<file path="src/rtl/papilio_template_pkg.sv">
// Shared constants for the Papilio Wishbone peripheral template:
// register map, bit positions and an address decode helper.
package papilio_template_pkg;

  localparam logic [15:0] ADDR_CONTROL = 16'h0000;
  localparam logic [15:0] ADDR_STATUS  = 16'h0004;
  localparam logic [15:0] ADDR_DATA    = 16'h0008;

  localparam int CTRL_ENABLE   = 0;
  localparam int CTRL_SOFT_RST = 1;
  localparam int STAT_READY    = 0;

  typedef enum logic [1:0] {
    REG_CONTROL,
    REG_STATUS,
    REG_DATA,
    REG_NONE
  } reg_sel_e;

  function automatic reg_sel_e decode_addr(input logic [15:0] adr);
    case (adr)
      ADDR_CONTROL: decode_addr = REG_CONTROL;
      ADDR_STATUS:  decode_addr = REG_STATUS;
      ADDR_DATA:    decode_addr = REG_DATA;
      default:      decode_addr = REG_NONE;
    endcase
  endfunction

endpackage

</file>
<file path="src/rtl/papilio_template_wb_if.sv">
// Wishbone classic slave bus bundle for the Papilio template peripheral.
interface papilio_template_wb_if #(
  parameter int DATA_WIDTH = 8
) ();
  logic [15:0]           wb_adr_i;
  logic [DATA_WIDTH-1:0] wb_dat_i;
  logic [DATA_WIDTH-1:0] wb_dat_o;
  logic                  wb_we_i;
  logic                  wb_cyc_i;
  logic                  wb_stb_i;
  logic                  wb_ack_o;

  modport slave (
    input  wb_adr_i, wb_dat_i, wb_we_i, wb_cyc_i, wb_stb_i,
    output wb_dat_o, wb_ack_o
  );

  modport master (
    output wb_adr_i, wb_dat_i, wb_we_i, wb_cyc_i, wb_stb_i,
    input  wb_dat_o, wb_ack_o
  );
endinterface

</file>
<file path="src/rtl/papilio_template_wb.sv">
// Wishbone slave skeleton with CONTROL / STATUS / DATA registers; user logic
// hooks onto ctrl_enable, data_reg and user_status.
module papilio_template_wb
  import papilio_template_pkg::*;
#(
  parameter int DATA_WIDTH = 8
) (
  input  logic                clk,
  input  logic                rst,
  papilio_template_wb_if.slave wb
);

  logic                  ctrl_enable;
  logic                  soft_rst;
  logic [DATA_WIDTH-1:0] data_reg;
  logic                  taken;
  logic                  req;
  logic [DATA_WIDTH-1:0] rd_data;
  reg_sel_e              sel;

  // User hook: spare STATUS bits [DATA_WIDTH-1:1]; tie to hardware status here.
  logic [DATA_WIDTH-2:0] user_status;
  assign user_status = '0;

  // A held cyc/stb is accepted once; 'taken' blocks re-acceptance until the
  // master drops the request, so ack is one pulse per transaction.
  assign req = wb.wb_cyc_i & wb.wb_stb_i & ~wb.wb_ack_o & ~taken;
  assign sel = decode_addr(wb.wb_adr_i);

  always_comb begin
    rd_data = '0;
    case (sel)
      REG_CONTROL: rd_data[CTRL_ENABLE] = ctrl_enable;
      REG_STATUS:  rd_data = {user_status, ctrl_enable & ~soft_rst};
      REG_DATA:    rd_data = data_reg;
      default:     rd_data = '0;
    endcase
  end

  always_ff @(posedge clk or negedge rst) begin
    if (!rst) begin
      ctrl_enable  <= 1'b0;
      soft_rst     <= 1'b0;
      data_reg     <= '0;
      taken        <= 1'b0;
      wb.wb_ack_o  <= 1'b0;
      wb.wb_dat_o  <= '0;
    end else begin
      wb.wb_ack_o <= req;
      soft_rst    <= 1'b0;

      if (!(wb.wb_cyc_i && wb.wb_stb_i)) taken <= 1'b0;
      else if (req)                      taken <= 1'b1;

      if (req) begin
        if (wb.wb_we_i) begin
          case (sel)
            REG_CONTROL: begin
              ctrl_enable <= wb.wb_dat_i[CTRL_ENABLE];
              soft_rst    <= wb.wb_dat_i[CTRL_SOFT_RST];
            end
            REG_DATA: data_reg <= wb.wb_dat_i;
            default: ;
          endcase
        end else begin
          wb.wb_dat_o <= rd_data;
        end
      end

      // Soft reset wins over the ENABLE value written by the same access.
      if (soft_rst) begin
        ctrl_enable <= 1'b0;
        data_reg    <= '0;
      end
    end
  end

endmodule

</file>
<file path="src/flat_wrapper.sv">
// flat-port wrapper written by rule: the top's interface ports become plain ports
module papilio_template_wb_flat import papilio_template_pkg::*;
#(
  parameter int DATA_WIDTH = 8
)
  (clk, rst, wb_wb_adr_i, wb_wb_dat_i, wb_wb_we_i, wb_wb_cyc_i, wb_wb_stb_i, wb_wb_dat_o, wb_wb_ack_o);
  papilio_template_wb_if #(.DATA_WIDTH(DATA_WIDTH)) wb_i ();
  input  logic clk;
  input  logic rst;
  input wire logic [$bits(wb_i.wb_adr_i)-1:0] wb_wb_adr_i;
  input wire logic [$bits(wb_i.wb_dat_i)-1:0] wb_wb_dat_i;
  input wire logic [$bits(wb_i.wb_we_i)-1:0] wb_wb_we_i;
  input wire logic [$bits(wb_i.wb_cyc_i)-1:0] wb_wb_cyc_i;
  input wire logic [$bits(wb_i.wb_stb_i)-1:0] wb_wb_stb_i;
  output wire logic [$bits(wb_i.wb_dat_o)-1:0] wb_wb_dat_o;
  output wire logic [$bits(wb_i.wb_ack_o)-1:0] wb_wb_ack_o;
  assign wb_i.wb_adr_i = wb_wb_adr_i;
  assign wb_i.wb_dat_i = wb_wb_dat_i;
  assign wb_i.wb_we_i = wb_wb_we_i;
  assign wb_i.wb_cyc_i = wb_wb_cyc_i;
  assign wb_i.wb_stb_i = wb_wb_stb_i;
  assign wb_wb_dat_o = wb_i.wb_dat_o;
  assign wb_wb_ack_o = wb_i.wb_ack_o;
  papilio_template_wb #(.DATA_WIDTH(DATA_WIDTH)) u_core (.clk(clk), .rst(rst), .wb(wb_i));
endmodule
</file>
<file path="config.mk">
export PLATFORM = asap7
export DESIGN_NAME = papilio_template_wb_flat
export DESIGN_NICKNAME = d
export VERILOG_FILES = /design/src/rtl/papilio_template_pkg.sv /design/src/rtl/papilio_template_wb_if.sv /design/src/rtl/papilio_template_wb.sv /design/src/flat_wrapper.sv
export SDC_FILE = /design/constraint.sdc
export NUM_CORES = 1
export LEC_CHECK = 0
export BUFFER_PORTS_ARGS = -buffer_cell BUFx3_ASAP7_75t_R
export CORE_ASPECT_RATIO = 1.5
export CORE_MARGIN = 1.2
export CORE_UTILIZATION = 55
export CORNER = WC
export DETAILED_ROUTE_END_ITERATION = 16
export GPL_ROUTABILITY_DRIVEN = 0
export PLACE_DENSITY = 0.9
export SYNTH_ARGS = -nofsm -noshare
export SYNTH_HDL_FRONTEND = slang
export SYNTH_SLANG_ARGS = --single-unit
</file>
<file path="constraint.sdc">
# times in ps, capacitances in fF
create_clock -name clk -period 615 [get_ports clk]
set_input_delay 61.5 -clock clk [delete_from_list [all_inputs] [get_ports clk]]
set_output_delay 61.5 -clock clk [all_outputs]
set_load 10 [all_outputs]
</file>
---- Word-level counts from Yosys, hierarchy flattened ----
Cells that the tools add are included.
operators by class
  add/subtract/negate cells ............... 0
  multiply operators ...................... 0
  div/mod/pow operators ................... 0
  magnitude comparators ................... 0
  eq/ne operators ......................... 5
  shifts and indexed selects .............. 0
  mux-type cells .......................... 16
  bitwise gates (word level) .............. 8
  reduce and logical (&&, ||, !) cells .... 10
operators by type and width
  kind                   count
  $mux W8                4
  $eq A16 B3 Y1 const B  1
  $eq A16 B4 Y1 const B  1
  $logic_not A16 Y1      1
  $mux W1                9
  $reduce_bool A2 Y1     4
  $mux W7                1
  $pmux W2 S3            1
  $reduce_and A3 Y1      2
  $and A1 B1 Y1          4
  $not A1 Y1             4
  $pmux W1 S3            1
  $eq A2 B1 Y1 const B   1
  $eq A2 B2 Y1 const B   1
  $logic_not A2 Y1       1
  $ne A2 B1 Y1 const B   1
  $reduce_and A2 Y1      1
  $logic_and A1 B1 Y1    1
word-level totals
  register bits ........................... 20
  latch bits .............................. 0
  RAM bits ................................ 0
  ROM bits ................................ 0
  output and inout bits ................... 9
  memories ................................ 0

---- Logic depth before layout (Yosys ltp) ----
  depth after elaboration ................. 7
  mapped depth ............................ 6

---- Worst setup path before layout ----
Ideal clock, no wire load.
  kind .................................... input -> register
  from .................................... input wb_wb_adr_i[9]
  to ...................................... register u_core.data_reg[0]
  arrival ................................. 347.5 ps
  required time ........................... 582.0 ps
  path slack .............................. 234.5 ps
  stages .................................. 6
  path through ............................ OR4x1 > OR4x1 > BUFx6f > NOR3x1 > OA211x2 > BUFx3
between the ends
  cells in the longest elaborated chain, start to end .. 5
RTL lines
  element                                line                        source
  start, declared                        flat_wrapper.sv:10          input wire logic [$bits(wb_i.wb_adr_i)-1:0] wb_wb_adr_i;
  $eq A16 B4 Y1 (tied with other cells)  papilio_template_pkg.sv:21  case (adr)
  $pmux W2 S3 (*)                        papilio_template_pkg.sv:21
  $eq A2 B2 Y1 (*)                       papilio_template_wb.sv:57   case (sel)
  $reduce_bool A2 Y1 (no line) (*)       -
  $reduce_and A3 Y1 (no line) (*)        -
  end signal, assigned                   papilio_template_wb.sv:62   REG_DATA: data_reg <= wb.wb_dat_i;
  end, declared                          papilio_template_wb.sv:15   logic [DATA_WIDTH-1:0] data_reg;
Every way passes the cells marked *; elsewhere a longest branch is shown, timed or not.
A chain may end at the register's enable or synchronous reset.

---- Worst setup path after layout ----
  from .................................... register, netlist name u_core.wb.wb_ack_o
  to ...................................... register, netlist name u_core.wb.wb_dat_o[6]
between the ends
  cells in the longest elaborated chain, start to end .. 4
RTL lines
  element                      line                       source
  $not A1 Y1                   papilio_template_wb.sv:27  assign req = wb.wb_cyc_i & wb.wb_stb_i & ~wb.wb_ack_o & ~taken;
  $and A1 B1 Y1 (2 in series)  papilio_template_wb.sv:27
  $reduce_and A2 Y1 (no line)  -
No other way between the ends.

==> metrics.md <==
| Metric | Value |
|---|---|
| Final WL | roughly 300 um |
| CP startpoint | u_core.wb.wb_ack_o |
| Final Cycle Share | 0.649 |
| IO Pins | 38 |
| Share of layout cells above drive strength 1 | 0.375 |
| Fmax achieved | around 2500 MHz |
| Largest cells by area after synthesis | DFFASRHQNx1 49%, OR4x1 7.3%, OA211x2 6.8% |
| Seq. cell area | around 7.6 um2 |
| Die area | roughly 60 um2 |
| Clock Tree Buf Depth | 2 |
| Cells on worst reg2reg path | 4 |
| HP Class | in2reg |
| Critical path type | reg2reg |
| Yosys cell types | 23 |
| Die extent in x | 6.71 um |
| Hold depth | 2 |
| DRT M2 WL | 80 um |
| Routed wl M3 | 151 um |
| Post-synth top area share | 0.494 |
| Crit path cell chain | AND4x1 -> NAND2x1 -> OR5x1 -> OAI22x1 |
| First-pass GRT wire length | ~480 um |
| Clock Sink Count | 20 |
| Reg clk slew, reported paths | 54 ps |
| CTS tree | done |
| Layout Nets | around 180 |
| Synth Flop Type | DFFASRHQNx1 |
| CTS Hold Bufs | 1 |
| Leakage | between 200 and 250 nW |
| DP Cell Count | between 150 and 200 |
| Cell taking the most area after synthesis | DFFASRHQNx1 |
| Tightest Pin Transition | approximately 150 ps |
| Filler cells | around 130 |
| Avg WL per Cell | around 1.5 um |
| Routed wl M4 | approximately 30 um |
| R2r startpoint | u_core.wb.wb_ack_o |
| Critical path's top delay family | simple AND/OR/NAND/NOR gates |
| HPWL after detailed placement | roughly 260 um |
| Commonest cells in the netlist | 21 x INVx1, 20 x DFFASRHQNx1, 11 x OR4x1 |
| Synthesized cell area | 15.4 um2 |
| Sequential area share after synthesis | 0.494 |
| CTS buffer count | 3 |
| Buf+Inv Stages, Crit Path | 0 |
| Overflow after GRT | 0 |
| Post-CTS Setup Bufs | 0 |
| Final Hold Vio Count | 0 |
| # resized after CTS | 0 |
| Pre-CTS setup slack | between 200 and 250 ps |
| Drc violations | 0 |
| Initial core utilization | 0.580 |
| Antenna cells | 0 |
| Vias/cell | between 5 and 6 |
| Relative slew slack | 0.546 |
| CP Depth | 4 |
| Startpoint types | flop |
| #FFs+latches synth | 20 |
| DRT iter0 DRCs | 10 |
| Fin Setup TNS | 0 ps |
| Finished Layout Cells | slightly below 200 |
| Root Driver | BUFx2 |
| Synthesis Warnings | 1 |
| Crit-path slowest cell | OR5x1 |
| Worst vdd rail ir drop | around 1.3 mV |
| Total track usage | 0.0633 |
| Synthesized instance count | 104 |
| CP Max Fanout | 7 |
| Vias in the first global route | about 1100 |
| Number of setup violations in the final report | 0 |
| Layout Skew | ~6.4 ps |
| Multi-input logic area | 5.67 um2 |
| Maxcap violations | 0 |
| Avg Cell Area, Syn | approximately 0.15 um2 |
| Die Span Y | 8.87 um |
| Worst setup margin | approximately 220 ps |
| Vias | 1105 |
| Synthesis-to-layout area growth | 30.2% |
| Max-slew violation count | 0 |
| Outcome | complete, no violations |
| P per Cell Area | around 2200 mW/mm2 |
| Port bufs | 37 |
| Largest net degree at the start of global routing | 21 |
| Async SR Flop Fraction | 1.00 |
| Hold_sp | wb_wb_dat_i[1] |
| Antenna-violating nets left | 0 |
| Max stage delay on crit path | around 120 ps |
| Core area | roughly 26 um2 |
| RSZ-0062 raised after global routing | false |
| Number of placement rows | 23 |
| Htree depth | 1 |
| Count leader, synth | INVx1 |
| Pre-antenna DRT Iters | 2 |
| CP arrival | 437 ps |
| Worst Setup End Kind | flop |
| WP data required | around 650 ps |
| Clock Latency Late Sink | 70 ps |
| Fin crit period | ~400 ps |
-- layout make-up --
class | instances | share of cell area
tie | 20 | 0.0438
tap | 46 | 0.0671
clock buffer | 3 | 0.0109
clock inverter | 1 | 0.00365
timing repair buffer | 38 | 0.166
sequential | 20 | 0.379
inverter | 21 | 0.0460
multi-input combinational | 49 | 0.284
-- worst register-to-register path, stage delays in order, from the launching register on --
cell,delay [ps]
DFFASRHQNx1,104
AND4x1,76
NAND2x1,32
OR5x1,120
OAI22x1,36
-- placed cells by master (no fill, tap or decap), drive strengths merged, types with 3 or more instances in the layout --
master,instances
DFFASRHQN,20
TIEHI,20
NOR2,3
OA211,9
INV,22
BUF,41
OAI22,7
OR4,11
-- cell families (layout without fill, tap and decap cells) --
group / count (synthesis) / after routing / synth area share
simple gates: 29 / 29 / 0.197
buf+inv: 34 / 63 / 0.134
flops: 20 / 20 / 0.494
compound gates: 20 / 20 / 0.173
other cells: 1 / 20 / 0.00285
-- power by group --
part | internal [W] | switching [W] | total [W] | leakage (nW)
clock network | 0.00000451 | 0.00000943 | 0.0000139 | 3.89
registers | 0.0000183 | 0.000000591 | 0.0000189 | 37.2
logic | 0.00000464 | 0.00000664 | 0.0000114 | 160
-- stage by stage --
stage / hold slack, ps / cell area (um2) / utilization / total power [W]
final: 3.91 / 20.0 / 0.755 / 0.0000443
after global routing: 1.17 / 20.0 / 0.755 / 0.0000458
after CTS: 4.14 / 20.0 / 0.755 / 0.0000443
after detailed placement: 75.0 / 19.6 / 0.741 / 0.0000309
after global placement: 74.2 / 19.6 / 0.741 / 0.0000308
after floorplan: 33.3 / 16.2 / - / 0.0000256
-- routing by layer --
layer | global-route usage | vias up
M7 | 0 | -
M6 | 0 | 2
M5 | 0.0429 | 2
M4 | 0.0286 | 33
M3 | 0.137 | 78
M2 | 0.100 | 562
M1 | - | 428
-- final timing paths --
kind	slack (ps)	endpoint
worst max register to register	216	u_core.wb.wb_dat_o[6]
min in group asynchronous	8	u_core.wb.wb_dat_o[3]
worst min-delay path	4	u_core.soft_rst
worst min register to register	75	u_core.wb.wb_dat_o[2]
max in group asynchronous	576	u_core.data_reg[1]
worst max-delay path	216	u_core.wb.wb_dat_o[6]
Power figures use the tool's default switching activity.
